===== src/rtl/mem_wb_pipe_reg_if.sv =====
// MEM/WB stage handshake bundle: upstream entry, flush, and write-back side.
// The master drives entries and out_ready; the slave is the pipeline register.
interface mem_wb_pipe_reg_if #(
    parameter int DATA_W = 32,
    parameter int REG_W  = 5,
    parameter int CNT_W  = 16
);
    logic              in_valid;
    logic              in_ready;
    logic              regwrite_in;
    logic              memtoreg_in;
    logic [DATA_W-1:0] memres_in;
    logic [DATA_W-1:0] alures_in;
    logic [REG_W-1:0]  writeregister_in;
    logic              flush;
    logic              out_valid;
    logic              out_ready;
    logic              regwrite_out;
    logic              memtoreg_out;
    logic [DATA_W-1:0] memres_out;
    logic [DATA_W-1:0] alures_out;
    logic [REG_W-1:0]  writeregister_out;
    logic [DATA_W-1:0] wb_data_out;
    logic [CNT_W-1:0]  bubble_count;

    modport master (
        output in_valid, regwrite_in, memtoreg_in,
        output memres_in, alures_in, writeregister_in,
        output flush, out_ready,
        input  in_ready, out_valid, regwrite_out, memtoreg_out,
        input  memres_out, alures_out, writeregister_out,
        input  wb_data_out, bubble_count
    );

    modport slave (
        input  in_valid, regwrite_in, memtoreg_in,
        input  memres_in, alures_in, writeregister_in,
        input  flush, out_ready,
        output in_ready, out_valid, regwrite_out, memtoreg_out,
        output memres_out, alures_out, writeregister_out,
        output wb_data_out, bubble_count
    );
endinterface


===== src/rtl/mem_wb_pipe_reg.sv =====
// MEM/WB pipeline register: main slot + skid slot with ready/valid handshake,
// flush squashing and a saturating count of bubble cycles.
module mem_wb_pipe_reg #(
    parameter int DATA_W = 32,
    parameter int REG_W  = 5,
    parameter int CNT_W  = 16
) (
    input  logic             clk,
    input  logic             rst_n,
    mem_wb_pipe_reg_if.slave bus
);
    typedef struct packed {
        logic              rw;
        logic              mtr;
        logic [DATA_W-1:0] mem;
        logic [DATA_W-1:0] alu;
        logic [REG_W-1:0]  wr;
    } entry_t;

    entry_t           main_q, main_d;
    entry_t           skid_q, skid_d;
    entry_t           in_e;
    logic             main_vld_q, main_vld_d;
    logic             skid_vld_q, skid_vld_d;
    logic [CNT_W-1:0] bub_q, bub_d;
    logic             push;
    logic             pop;

    always_comb begin
        in_e.rw  = bus.regwrite_in;
        in_e.mtr = bus.memtoreg_in;
        in_e.mem = bus.memres_in;
        in_e.alu = bus.alures_in;
        in_e.wr  = bus.writeregister_in;
    end

    assign push = bus.in_valid && !skid_vld_q;
    assign pop  = main_vld_q && bus.out_ready;

    always_comb begin
        main_d     = main_q;
        skid_d     = skid_q;
        main_vld_d = main_vld_q;
        skid_vld_d = skid_vld_q;
        if (bus.flush) begin
            main_vld_d = 1'b0;
            skid_vld_d = 1'b0;
        end else if (!main_vld_q) begin
            if (push) begin
                main_d     = in_e;
                main_vld_d = 1'b1;
            end
        end else if (pop) begin
            // skid can only be full when in_ready was low, so no push here
            if (skid_vld_q) begin
                main_d     = skid_q;
                skid_vld_d = 1'b0;
            end else if (push) begin
                main_d = in_e;
            end else begin
                main_vld_d = 1'b0;
            end
        end else if (push) begin
            skid_d     = in_e;
            skid_vld_d = 1'b1;
        end
    end

    always_comb begin
        bub_d = bub_q;
        if (!main_vld_q && (bub_q != {CNT_W{1'b1}})) begin
            bub_d = bub_q + 1'b1;
        end
    end

    always_ff @(posedge clk or negedge rst_n) begin
        if (!rst_n) begin
            main_q     <= '0;
            skid_q     <= '0;
            main_vld_q <= 1'b0;
            skid_vld_q <= 1'b0;
            bub_q      <= '0;
        end else begin
            main_q     <= main_d;
            skid_q     <= skid_d;
            main_vld_q <= main_vld_d;
            skid_vld_q <= skid_vld_d;
            bub_q      <= bub_d;
        end
    end

    assign bus.in_ready          = !skid_vld_q;
    assign bus.out_valid         = main_vld_q;
    assign bus.regwrite_out      = main_q.rw && main_vld_q;
    assign bus.memtoreg_out      = main_q.mtr;
    assign bus.memres_out        = main_q.mem;
    assign bus.alures_out        = main_q.alu;
    assign bus.writeregister_out = main_q.wr;
    assign bus.wb_data_out       = main_q.mtr ? main_q.mem : main_q.alu;
    assign bus.bubble_count      = bub_q;
endmodule


===== src/flat_wrapper.sv =====
// flat-port wrapper written by rule: the top's interface ports become plain ports
module mem_wb_pipe_reg_flat 
#(
    parameter int DATA_W = 32,
    parameter int REG_W  = 5,
    parameter int CNT_W  = 16
)
  (clk, rst_n, bus_in_valid, bus_regwrite_in, bus_memtoreg_in, bus_memres_in, bus_alures_in, bus_writeregister_in, bus_flush, bus_out_ready, bus_in_ready, bus_out_valid, bus_regwrite_out, bus_memtoreg_out, bus_memres_out, bus_alures_out, bus_writeregister_out, bus_wb_data_out, bus_bubble_count);
  mem_wb_pipe_reg_if #(.DATA_W(DATA_W), .REG_W(REG_W), .CNT_W(CNT_W)) bus_i ();
  input  logic clk;
  input  logic rst_n;
  input wire logic [$bits(bus_i.in_valid)-1:0] bus_in_valid;
  input wire logic [$bits(bus_i.regwrite_in)-1:0] bus_regwrite_in;
  input wire logic [$bits(bus_i.memtoreg_in)-1:0] bus_memtoreg_in;
  input wire logic [$bits(bus_i.memres_in)-1:0] bus_memres_in;
  input wire logic [$bits(bus_i.alures_in)-1:0] bus_alures_in;
  input wire logic [$bits(bus_i.writeregister_in)-1:0] bus_writeregister_in;
  input wire logic [$bits(bus_i.flush)-1:0] bus_flush;
  input wire logic [$bits(bus_i.out_ready)-1:0] bus_out_ready;
  output wire logic [$bits(bus_i.in_ready)-1:0] bus_in_ready;
  output wire logic [$bits(bus_i.out_valid)-1:0] bus_out_valid;
  output wire logic [$bits(bus_i.regwrite_out)-1:0] bus_regwrite_out;
  output wire logic [$bits(bus_i.memtoreg_out)-1:0] bus_memtoreg_out;
  output wire logic [$bits(bus_i.memres_out)-1:0] bus_memres_out;
  output wire logic [$bits(bus_i.alures_out)-1:0] bus_alures_out;
  output wire logic [$bits(bus_i.writeregister_out)-1:0] bus_writeregister_out;
  output wire logic [$bits(bus_i.wb_data_out)-1:0] bus_wb_data_out;
  output wire logic [$bits(bus_i.bubble_count)-1:0] bus_bubble_count;
  assign bus_i.in_valid = bus_in_valid;
  assign bus_i.regwrite_in = bus_regwrite_in;
  assign bus_i.memtoreg_in = bus_memtoreg_in;
  assign bus_i.memres_in = bus_memres_in;
  assign bus_i.alures_in = bus_alures_in;
  assign bus_i.writeregister_in = bus_writeregister_in;
  assign bus_i.flush = bus_flush;
  assign bus_i.out_ready = bus_out_ready;
  assign bus_in_ready = bus_i.in_ready;
  assign bus_out_valid = bus_i.out_valid;
  assign bus_regwrite_out = bus_i.regwrite_out;
  assign bus_memtoreg_out = bus_i.memtoreg_out;
  assign bus_memres_out = bus_i.memres_out;
  assign bus_alures_out = bus_i.alures_out;
  assign bus_writeregister_out = bus_i.writeregister_out;
  assign bus_wb_data_out = bus_i.wb_data_out;
  assign bus_bubble_count = bus_i.bubble_count;
  mem_wb_pipe_reg #(.DATA_W(DATA_W), .REG_W(REG_W), .CNT_W(CNT_W)) u_core (.clk(clk), .rst_n(rst_n), .bus(bus_i));
endmodule

===== config.mk =====
export PLATFORM = ihp-sg13g2
export DESIGN_NAME = mem_wb_pipe_reg_flat
export DESIGN_NICKNAME = d
export VERILOG_FILES = /design/src/rtl/mem_wb_pipe_reg_if.sv /design/src/rtl/mem_wb_pipe_reg.sv /design/src/flat_wrapper.sv
export SDC_FILE = /design/constraint.sdc
export NUM_CORES = 1
export LEC_CHECK = 0
export BUFFER_PORTS_ARGS = -buffer_cell sg13g2_buf_4
export CAP_MARGIN = 10
export CORE_MARGIN = 20
export CORE_UTILIZATION = 45
export CTS_CLUSTER_DIAMETER = 30
export CTS_CLUSTER_SIZE = 7
export DETAILED_ROUTE_END_ITERATION = 8
export GPL_ROUTABILITY_DRIVEN = 0
export MAX_ROUTING_LAYER = Metal4
export PLACE_DENSITY = 0.7
export SETUP_SLACK_MARGIN = 0.02
export SLEW_MARGIN = 20
export SYNTH_ARGS = -nofsm -noshare
export SYNTH_HDL_FRONTEND = slang
export SYNTH_SLANG_ARGS = --single-unit

===== constraint.sdc =====
create_clock -name clk -period 1.7 [get_ports clk]
set_input_delay 0 -clock clk [delete_from_list [all_inputs] [get_ports clk]]
set_output_delay 0 -clock clk [all_outputs]
set_load 0.01 [all_outputs]

### Word-level counts from Yosys, hierarchy flattened

Cells that the tools add are included.

| cells by class | value |
|---|---|
| add/sub/neg operators | 1 |
| equality and inequality tests | 2 |
| multiplexer cells | 14 |
| bitwise operators | 2 |
| reductions and logical operators | 11 |

Operator list:

| cell | count |
|---|---|
| 2-to-1 mux 71 bit | 4 |
| 2-to-1 mux 32 bit | 1 |
| adder 16 x 1 -> 16 bit, second input constant | 1 |
| != test 16 bit, second input constant | 1 |
| 2-to-1 mux 1 bit | 9 |
| logical AND 1 bit | 4 |
| AND reduction 2 bit | 2 |
| AND reduction 4 bit | 1 |
| nonzero test 3 bit | 1 |
| logical NOT 1 bit | 2 |
| != test 2 bit, second input constant | 1 |
| NOT 1 bit | 2 |
| nonzero test 2 bit | 1 |

| word-level totals | value |
|---|---|
| register bits after elaboration | 160 |
| output and inout port bits | 121 |
| logic and storage cells | 43 |

### Logic depth before layout (Yosys ltp)

Gate-level depths: netlist of the first run.

| logic depth | value |
|---|---|
| word-level depth | 7 |
| depth in mapped cells | 8 |

### Worst setup path after synthesis of the first run

No wires, ideal clock.

| path | value |
|---|---|
| kind | register to register |
| start | register u_core.main_vld_q (netlist: u_core.bus.out_valid) |
| end | register u_core.skid_q[0] (netlist bit) |
| arrival time | 935 ps |
| required time | 1578 ps |
| slack | 644 ps |
| cell stages (with the launch flop) | 7 |
| path buffers | 3 |
| period minus slack after synthesis | 1056 ps |
| path through | dfrbpq_1 -> buf_4 -> inv_1 -> nor4_1 -> buf_2 -> buf_4 -> mux2_1 |

| between the ends | value |
|---|---|
| cells in the longest elaborated chain, start to end | 3 |

Ends and longest elaborated chain:

| what | line | source |
|---|---|---|
| start: declaration | mem_wb_pipe_reg.sv:23 | `logic main_vld_q, main_vld_d;` |
| start signal: assignment | mem_wb_pipe_reg.sv:86 | `main_vld_q <= main_vld_d;` |
| logical AND 1 bit | mem_wb_pipe_reg.sv:38 | `assign pop = main_vld_q && bus.out_ready;` |
| NOT 1 bit (no line) | n/a |  |
| AND reduction 4 bit (no line) (*) | n/a |  |
| end signal: assignment | mem_wb_pipe_reg.sv:85 | `skid_q <= skid_d;` |
| end: declaration | mem_wb_pipe_reg.sv:21 | `entry_t skid_q, skid_d;` |

Every way passes the cells marked *; elsewhere a longest branch is shown, timed or not.
A chain may end at the register's enable or synchronous reset.

### Worst setup path in the final report of the first run

| path | value |
|---|---|
| start | register u_core.skid_vld_q |
| end | register u_core.main_q (netlist bit u_core.bus.alures_out[30]) |

| between the ends | value |
|---|---|
| cells in the longest elaborated chain, start to end | 6 |

Ends and longest elaborated chain:

| what | line | source |
|---|---|---|
| start: declaration | mem_wb_pipe_reg.sv:24 | `logic skid_vld_q, skid_vld_d;` |
| start signal: assignment | mem_wb_pipe_reg.sv:87 | `skid_vld_q <= skid_vld_d;` |
| logical NOT 1 bit | mem_wb_pipe_reg.sv:37 | `assign push = bus.in_valid && !skid_vld_q;` |
| logical AND 1 bit | mem_wb_pipe_reg.sv:37 |  |
| 2-to-1 mux 71 bit | n/a |  |
| 2-to-1 mux 71 bit | mem_wb_pipe_reg.sv:55 | `if (skid_vld_q) begin` |
| 2-to-1 mux 71 bit | mem_wb_pipe_reg.sv:53 | `end else if (pop) begin` |
| 2-to-1 mux 71 bit (*) | mem_wb_pipe_reg.sv:48 | `end else if (!main_vld_q) begin` |
| end signal: assignment | mem_wb_pipe_reg.sv:84 | `main_q <= main_d;` |
| end: declaration | mem_wb_pipe_reg.sv:20 | `entry_t main_q, main_d;` |

Every way passes the cells marked *; elsewhere a longest branch is shown, timed or not. The select of a mux whose other input is x is not followed.

==> impl_metrics.tcl, run 1 <==
set metrics [dict create \
    wl_metal3_um 13740 \
    clockRootBuffer "buf_8" \
    grt_first_pass_wirelength_um 47120 \
    syn_area_sq_um 13730 \
    grt.overflow.total 0 \
    worstPathRequired_ns 1.93 \
    io_pins 197 \
    slew_headroom 0.8776 \
    crit_path_start_kind "flop" \
    worstPathCellList "nand2b_1 > buf_1 > buf_1 > buf_1 > o21ai_1 > a22oi_1" \
    drv_slew 0 \
    critPathMaxFanout 8 \
    diodes 0 \
    ant_nets 0 \
    violations "fanout limit" \
    vias 6324 \
    drt_pass1_iterations 4 \
    worst_pin_slew_ns 0.3069 \
    clock_skew_ns 0.005348 \
    antenna_found_initial 0 \
    cts_tree "built" \
    max-cap-violations 0 \
    cts_resized 0 \
    grt_pass1_vias 6687 \
    p_comb_frac 0.173 \
    insertion_delay_ns 0.37 \
    finalSetupViolCount 0 \
    drv_fanout 1 \
    drt_iter0_drc 332 \
    core-area_sq_um 29640 \
    cts_sinks 160 \
    outcome "complete, but fails checks" \
    areaGrowthSynthToFinish_pct 39.53 \
    cts_buffer_depth 3 \
    path_clk_slew_ns 0.03 \
    tapCellCount 0 \
    numCtsBuffers 49 \
    avgRoutedWirePerCell_um 28.81 \
    slowest_stage "buf_1" \
    initial_core_util 0.4632 \
    finalWirelength_um 30920 \
    yosys-top-cells-area "dfrbpq_1, mux2_1, o21ai_1" \
    placementRows 45 \
    crit_arrival_ns 1.63 \
    drc 0 \
    p_sw_uw 2537 \
    dr_wl_metal4_um 583 \
    critPathCaptureType "flop" \
    fin_setup_tns_ns 0 \
    power.density_nw_per_um2 665.8 \
    cts_max_level 5 \
    switching_share 0.1990 \
    hold_class "in -> async" \
    fin_crit_sh 0.8193 \
    pwr-share-clk 0.314 \
    period_needed_ns 1.393 \
    synth_top_area_share 0.5711 \
    ys_warn_count 1 \
    seqPwrFrac 0.513 \
    ys_ff_latch 160 \
    ys.flop_type "dfrbpq_1" \
    yosys-top-cells-count "dfrbpq_1, o21ai_1, buf_1" \
    internal_power_uw 10210 \
    fin_area_sq_um 19150 \
    dpl_cell_area_sq_um 16430 \
    hold_violations 0 \
    dieArea_sq_um 46080 \
    syn_avg_cell_area_sq_um 17.87 \
    finish.net_count 1151 \
    synth_cells 768 \
    synth_largest_area_cell "dfrbpq_1" \
    grt_use_total 0.1252 \
    syn_nets 844 \
    drive_gt1_frac 0.2349 \
    timing.fmax_ghz 0.7180 \
    ys_seq_area_frac 0.5711 \
    vias_per_cell 5.894 \
    dp_hpwl_um 23500 \
    yosysUniqueCellTypes 26 \
    grt_max_degree 17 \
    die_y_um 214.7 \
    wl_metal2_um 16590 \
    cpMostUsedCell "buf_1" \
    die_w_um 214.7 \
    portBuffers 196 \
    peakVddDrop_mv 9.190 \
    max_stage_delay_ns 0.24 \
    p_leak_uw 0.8420 \
    critPathKind "reg -> reg" \
    rsz0062_at_grt "no" \
    yosysMostFrequentCell "dfrbpq_1" \
]
[power by group through the flow]
stage	logic (uW)	registers [uW]	clock network, uW
finish	2200	6540	4010
global route	2410	6610	4230
CTS	2210	6530	4050
detailed placement	2080	6570	0
global placement	2050	6550	0
floorplan	1040	6450	0
[flip-flops by register name (all words and copies together), names as in the netlist]
register                      cells
u_core.bus.out_valid              1
u_core.bus.bubble_count          16
u_core.bus.alures_out            32
u_core.bus.memtoreg_out           1
u_core.main_q                     1
u_core.skid_vld_q                 1
u_core.bus.writeregister_out      5
u_core.skid_q                    71
u_core.bus.memres_out            32
[per-layer routing]
layer / vias to the layer above / part of all wire / GRT usage
Metal3: 114 / 0.44 / 0.1417
Metal2: 2924 / 0.54 / 0.2286
Metal4: 0 / 0.019 / 0.0004835
Metal1: 3286 / - / -
Metal5: - / 0 / -
[cells by family (layout without fill, tap and decap cells)]
| kind of cell | Yosys count | in the layout | synth area share |
|---|---|---|---|
| flip-flops | 160 | 160 | 0.5711 |
| buffers and inverters | 194 | 499 | 0.09822 |
| multiplexers | 76 | 76 | 0.1005 |
| AO/OA/AOI/OAI | 188 | 188 | 0.1341 |
| AND/OR/NAND/NOR | 145 | 145 | 0.09082 |
| XOR/XNOR | 5 | 5 | 0.005288 |
[timing repair]
item | in CTS | in global routing
endpoints found under the setup margin | 0 | 0
setup buffers | 0 | 0
hold buffers | 75 | 0
endpoints found under the hold margin | 144 | 0
[cells in the final DEF (no fill, tap or decap)]
cell	count
buf_4	196
dfrbpq_1	160
o21ai_1	106
buf_1	97
inv_1	76
mux2_1	76
dlygate4sd3_1	75
or2_1	71
a22oi_1	71
nand2_1	43
buf_8	35
buf_16	16
a21oi_1	9
nor2_1	8
nand3_1	6
xnor2_1	4
buf_2	4
nand2b_1	3
nand4_1	3
and2_1	3
nor4_1	2
nor3_1	2
nor3_2	1
and3_1	1
or3_1	1
xor2_1	1
nor2b_1	1
a221oi_1	1
a21o_1	1
[final timing paths]
path,startpoint,to,slack [ns],cells after the start
max,u_core.skid_vld_q,u_core.bus.alures_out[30],0.31,6
min,rst_n,u_core.skid_q[5],0.02,2
max reg2reg,u_core.skid_vld_q,u_core.bus.alures_out[30],0.31,6
min reg2reg,u_core.bus.writeregister_out[1],u_core.bus.writeregister_out[1],0.30,2
max in group asynchronous,rst_n,u_core.bus.memres_out[25],1.24,4
min in group clk,bus_in_valid,u_core.skid_q[7],0.09,5
[worst max-delay path: cells and delay by family, from the launching register on]
| family | cells | cell delay [ns] |
|---|---|---|
| buffers and inverters | 3 | 0.69 |
| DFF | 1 | 0.21 |
| and+or+nand+nor | 1 | 0.11 |
| AOI/OAI and AO/OA | 2 | 0.24 |
[metrics by stage]
step	hold WS, ns	worst slack (ns)	util	cells	total power, uW
after floorplan	0.05272	0.6436	-	768	7489
after global placement	0.1485	0.4257	0.5542	949	8607
after detailed placement	0.1489	0.3460	0.5542	949	8644
after CTS	0.02514	0.2999	0.6463	1073	12800
after global routing	0.01959	0.1574	0.6463	1073	13250
final	0.01735	0.3072	0.6463	1073	12750
[layout make-up]
cell class / count / area (sq um)
flip-flops and latches: 160 / 7838
inverters: 76 / 413.7
clock buffers: 49 / 1504
multi-input cells: 414 / 4541
fillers: 1383 / 10480
repair buffers: 374 / 4857
Power figures use the tool's default switching activity.
==> run 2: changes to the inputs <==
Settings changed: PLACE_DENSITY 0.7 to 0.73.
Clock period 1.7 ns to 1.2 ns, I/O delays scaled along.
==> impl_metrics.tcl, run 2 (synthesis gave the netlist of run 1 again) <==
set metrics [dict create \
    portBuffers 196 \
    worstPathCellList "buf_4 > buf_4 > nand2_1 > o21ai_1 > buf_4" \
    dieArea_sq_um 46080 \
    ant_nets 0 \
    wl_metal2_um 17080 \
    grt_use_total 0.1293 \
    finish.net_count 1176 \
    fin_crit_sh 0.9278 \
    wl_metal3_um 14340 \
    critPathMaxFanout 8 \
    grt_first_pass_wirelength_um 48820 \
    pre_cts_ws_ns 0.06423 \
    violations "fanout limit" \
    drv_fanout 1 \
    post-route-worst-setup-slack_ns 0.08668 \
    slowest_stage "dfrbpq_1" \
    period_needed_ns 1.113 \
    outcome "complete, but fails checks" \
    cts_tree "built" \
    finalSetupViolCount 0 \
    numCtsBuffers 49 \
    grt_max_degree 17 \
    grt.overflow.total 0 \
    drc 0 \
    diodes 0 \
    cpMostUsedCell "buf_4" \
    tapCellCount 0 \
    die_w_um 214.7 \
    io_pins 197 \
    grt_pass1_vias 6892 \
    vias_per_cell 5.883 \
    worst_pin_slew_ns 0.2225 \
    drive_gt1_frac 0.2714 \
    antenna_found_initial 0 \
    clockRootBuffer "buf_8" \
    timing.fmax_ghz 0.8982 \
    cts_max_level 5 \
    drt_pass1_iterations 4 \
    initial_core_util 0.4632 \
    vias 6459 \
    power.density_nw_per_um2 928.1 \
    crit_arrival_ns 1.11 \
    worstPathRequired_ns 1.20 \
    insertion_delay_ns 0.37 \
    hold_violations 0 \
    layout_common_cells "buf_4, dfrbpq_1, o21ai_1" \
    drt_iter0_drc 265 \
    core-area_sq_um 29640 \
    dp_hpwl_um 24600 \
    fin_util 0.6624 \
    rsz0062_at_grt "yes" \
    crit_path_start_kind "flop" \
    critPathCaptureType "output pin" \
    die_y_um 214.7 \
    largest_reg_flops 71 \
    path_clk_slew_ns 0.03 \
    peakVddDrop_mv 15.20 \
    finalPower_uw 18220 \
    cts_sinks 160 \
    finalWirelength_um 32440 \
    areaGrowthSynthToFinish_pct 43.01 \
    clock_skew_ns 0.01135 \
    p_leak_uw 0.8331 \
    max-cap-violations 0 \
    critPathKind "reg -> out" \
    hold_class "in -> reg" \
    placementRows 45 \
    avgRoutedWirePerCell_um 29.55 \
    slew_headroom 0.9113 \
    cts_buffer_depth 3 \
    max_stage_delay_ns 0.20 \
    final_common_cell "buf_4" \
    drv_slew 0 \
    regMostFlops "u_core.skid_q" \
    dr_wl_metal4_um 1023 \
]
-- run 2: worst paths after layout --
| check | startpoint | end | slack, ns | depth (start not counted) |
|---|---|---|---|---|
| max in group asynchronous | rst_n | u_core.bus.memres_out[18] | 0.46 | 4 |
| min reg2reg | u_core.bus.writeregister_out[0] | u_core.bus.writeregister_out[0] | 0.30 | 2 |
| min in group asynchronous | rst_n | u_core.bus.bubble_count[3] | 0.36 | 3 |
| min | bus_in_valid | u_core.skid_q[34] | 0.12 | 6 |
| max | u_core.bus.memtoreg_out | bus_wb_data_out[17] | 0.09 | 5 |
| max reg2reg | u_core.skid_vld_q | u_core.skid_q[29] | 0.09 | 6 |
-- run 2: area by class of cell --
type | count | area, sq um
clock buffers | 49 | 1504
fillers | 1309 | 10010
inverters | 76 | 413.7
multi-input cells | 414 | 4560
flip-flops and latches | 160 | 7842
repair buffers | 399 | 5313
-- run 2: report_power, final --
group | internal [uW] | total [uW] | switching, uW
registers | 8760 | 9280 | 523
logic | 1850 | 3260 | 1410
clock network | 3950 | 5680 | 1730
total | 14600 | 18200 | 3660
-- run 2: metal layers --
layer   track usage  vias up  part of all wire
Metal1            -     3332                 -
Metal2       0.2327     2977              0.53
Metal3       0.1477      150              0.44
Metal4     0.002514        0             0.032
Metal5            -        -                 0
-- run 2: critical path: cells and delay by family, from the launching register on --
family          cells  cell delay [ns]
buf+inv             3             0.40
compound gates      1             0.06
simple gates        1             0.06
flops               1             0.20
-- run 2: what timing repair did --
item                                   in CTS  in global routing
setup buffers                               0                  1
hold buffers                               76                  0
cloned                                      0                  0
resized for setup                           2                 31
pin swaps                                   0                  1
setup endpoints to repair                   8                111
endpoints found under the hold margin     147                  0
-- run 2: stage by stage --
stage	setup TNS, ns	cells	hold WS (ns)	cell area [sq um]
3_5_place_dp	0	972	0.1472	16740
6_report	0	1098	0.1217	19630
4_1_cts	0	1097	0.1389	19490
3_3_place_gp	0	972	0.1454	16740
2_1_floorplan	0	768	0.05272	13730
5_1_grt	-0.09704	1098	0.09826	19630
==> run 3: changes to the inputs <==
Settings changed: REMOVE_ABC_BUFFERS from default to 1.
==> impl_metrics.tcl, run 3 (synthesis gave the netlist of run 1 again) <==
set metrics [dict create \
    grt.busiest_layer "Metal2" \
    drive_gt1_frac 0.2782 \
    max-cap-violations 0 \
    gr-usage-metal4 0.002224 \
    grtUsagemetal2 0.2435 \
    dp.cells 972 \
    grt_max_degree 17 \
    post-route-worst-setup-slack_ns 0.04477 \
    gr-usage-metal3 0.1323 \
    critPathMaxFanout 8 \
    worstPathRequired_ns 1.45 \
    clock_skew_ns 0.007793 \
    drt_pass1_iterations 4 \
    insertion_delay_ns 0.37 \
    worst_pin_slew_ns 0.2494 \
    antenna_found_initial 0 \
    cp_num_cells 6 \
    drv_slew 0 \
    worstPathCellList "nand2b_2 > nor4_2 > buf_2 > buf_8 > buf_4 > mux2_1" \
    fin_crit_sh 0.9627 \
    power.density_nw_per_um2 928.6 \
    worstRegToRegCells 6 \
    critPathCaptureType "flop" \
    portBuffers 196 \
    timing.fmax_ghz 0.8656 \
    finalPower_uw 18220 \
    dp_hpwl_um 23810 \
    violations "fanout limit" \
    crit_start "u_core.skid_vld_q" \
    peakVddDrop_mv 13.69 \
    fin_area_sq_um 19620 \
    outcome "complete, but fails checks" \
    vias 6372 \
    rrSetupSlack_ns 0.04 \
    drt_iter0_drc 271 \
    cts_sinks 160 \
    cts_max_level 5 \
    ant_nets 0 \
    finish.net_count 1178 \
    regMostFlops "u_core.skid_q" \
    tapCellCount 0 \
    hold_class "in -> async" \
    grt_first_pass_wirelength_um 48090 \
    cts_tree "built" \
    crit_path_start_kind "flop" \
    layout_common_cells "buf_4, dfrbpq_1, o21ai_1" \
    dpl_cell_area_sq_um 16700 \
    die_y_um 214.7 \
    avgRoutedWirePerCell_um 28.81 \
    critPathKind "reg -> reg" \
    vias_per_cell 5.793 \
    grt.overflow.total 0 \
    r2r_start "u_core.skid_vld_q" \
    finalWirelength_um 31690 \
    grt_use_total 0.1265 \
    timing.critical_path.buf_inv 3 \
    largest_reg_flops 71 \
    final_common_cell "buf_4" \
    diodes 0 \
    numCtsBuffers 49 \
    drc 0 \
    crit_arrival_ns 1.40 \
    slew_headroom 0.9005 \
    areaGrowthSynthToFinish_pct 42.89 \
    period_needed_ns 1.155 \
    p_leak_uw 0.8184 \
    clockRootBuffer "buf_8" \
    grt_pass1_vias 6778 \
    hold_violations 0 \
    max_stage_delay_ns 0.21 \
    final_cells 1100 \
    die_w_um 214.7 \
    drv_fanout 1 \
    finalSetupViolCount 0 \
    whs_ns 0.008928 \
    cp-endpoint "u_core.skid_q[28]" \
    crit_family "buffers and inverters" \
    io_pins 197 \
    placementRows 45 \
    pre_cts_ws_ns -0.05778 \
    reg2reg_to "u_core.skid_q[28]" \
    cts_buffer_depth 3 \
    rsz0062_at_grt "yes" \
    initial_core_util 0.4632 \
    slowest_stage "dfrbpq_1" \
    path_clk_slew_ns 0.03 \
    dieArea_sq_um 46080 \
    core-area_sq_um 29640 \
]
[run 3: cell types whose count changed in the layout (fill, tap and decap cells not counted), sizes merged]
cell,delta
buf,+4
dlygate4sd3,-2
[run 3: worst min-delay path by stage]
| stage | cells past startpoint | end | slack, ns |
|---|---|---|---|
| finish | 2 | u_core.bus.alures_out[2] | 0.009 |
| global route | 2 | u_core.bus.alures_out[2] | 0.0004 |
| CTS | 2 | u_core.bus.alures_out[30] | 0.0002 |
| detailed placement | 2 | u_core.bus.out_valid | 0.16 |
| global placement | 2 | u_core.bus.out_valid | 0.15 |
| floorplan | 1 | u_core.bus.out_valid | 0.05 |
[run 3: layer usage]
metal	wire, um	share of wire
Metal2	17780	0.56
Metal3	12880	0.41
Metal4	1026	0.032
Metal5	0	0
[run 3: timing repair]
| item | 4_1_cts | 5_1_grt |
|---|---|---|
| endpoints found under the hold margin | 144 | 0 |
| setup buffers | 2 | 3 |
| pin swaps | 0 | 1 |
| gates resized for setup | 5 | 35 |
| setup endpoints to repair | 73 | 124 |
| hold buffers | 74 | 0 |
[run 3: layout make-up]
type,count,area (sq um)
Fill cell,1358,10020
Sequential cell,160,7840
Timing Repair Buffer,401,5274
Multi-Input combinational cell,414,4583
Clock buffer,49,1504
Inverter,76,413.7
[run 3: stage by stage]
| step | util | TNS, ns |
|---|---|---|
| detailed placement | 0.5635 | -1.324 |
| finish | 0.6618 | 0 |
| global placement | 0.5635 | 0 |
| floorplan | - | -575.65 |
| global route | 0.6618 | 0 |
| CTS | 0.6563 | 0 |
[run 3: report_power, final]
part           internal (uW)  switching [uW]  total (uW)
clock                   3950            1750        5700
sequential              8760             498        9260
combinational           1870            1400        3260
total                  14600            3640       18200
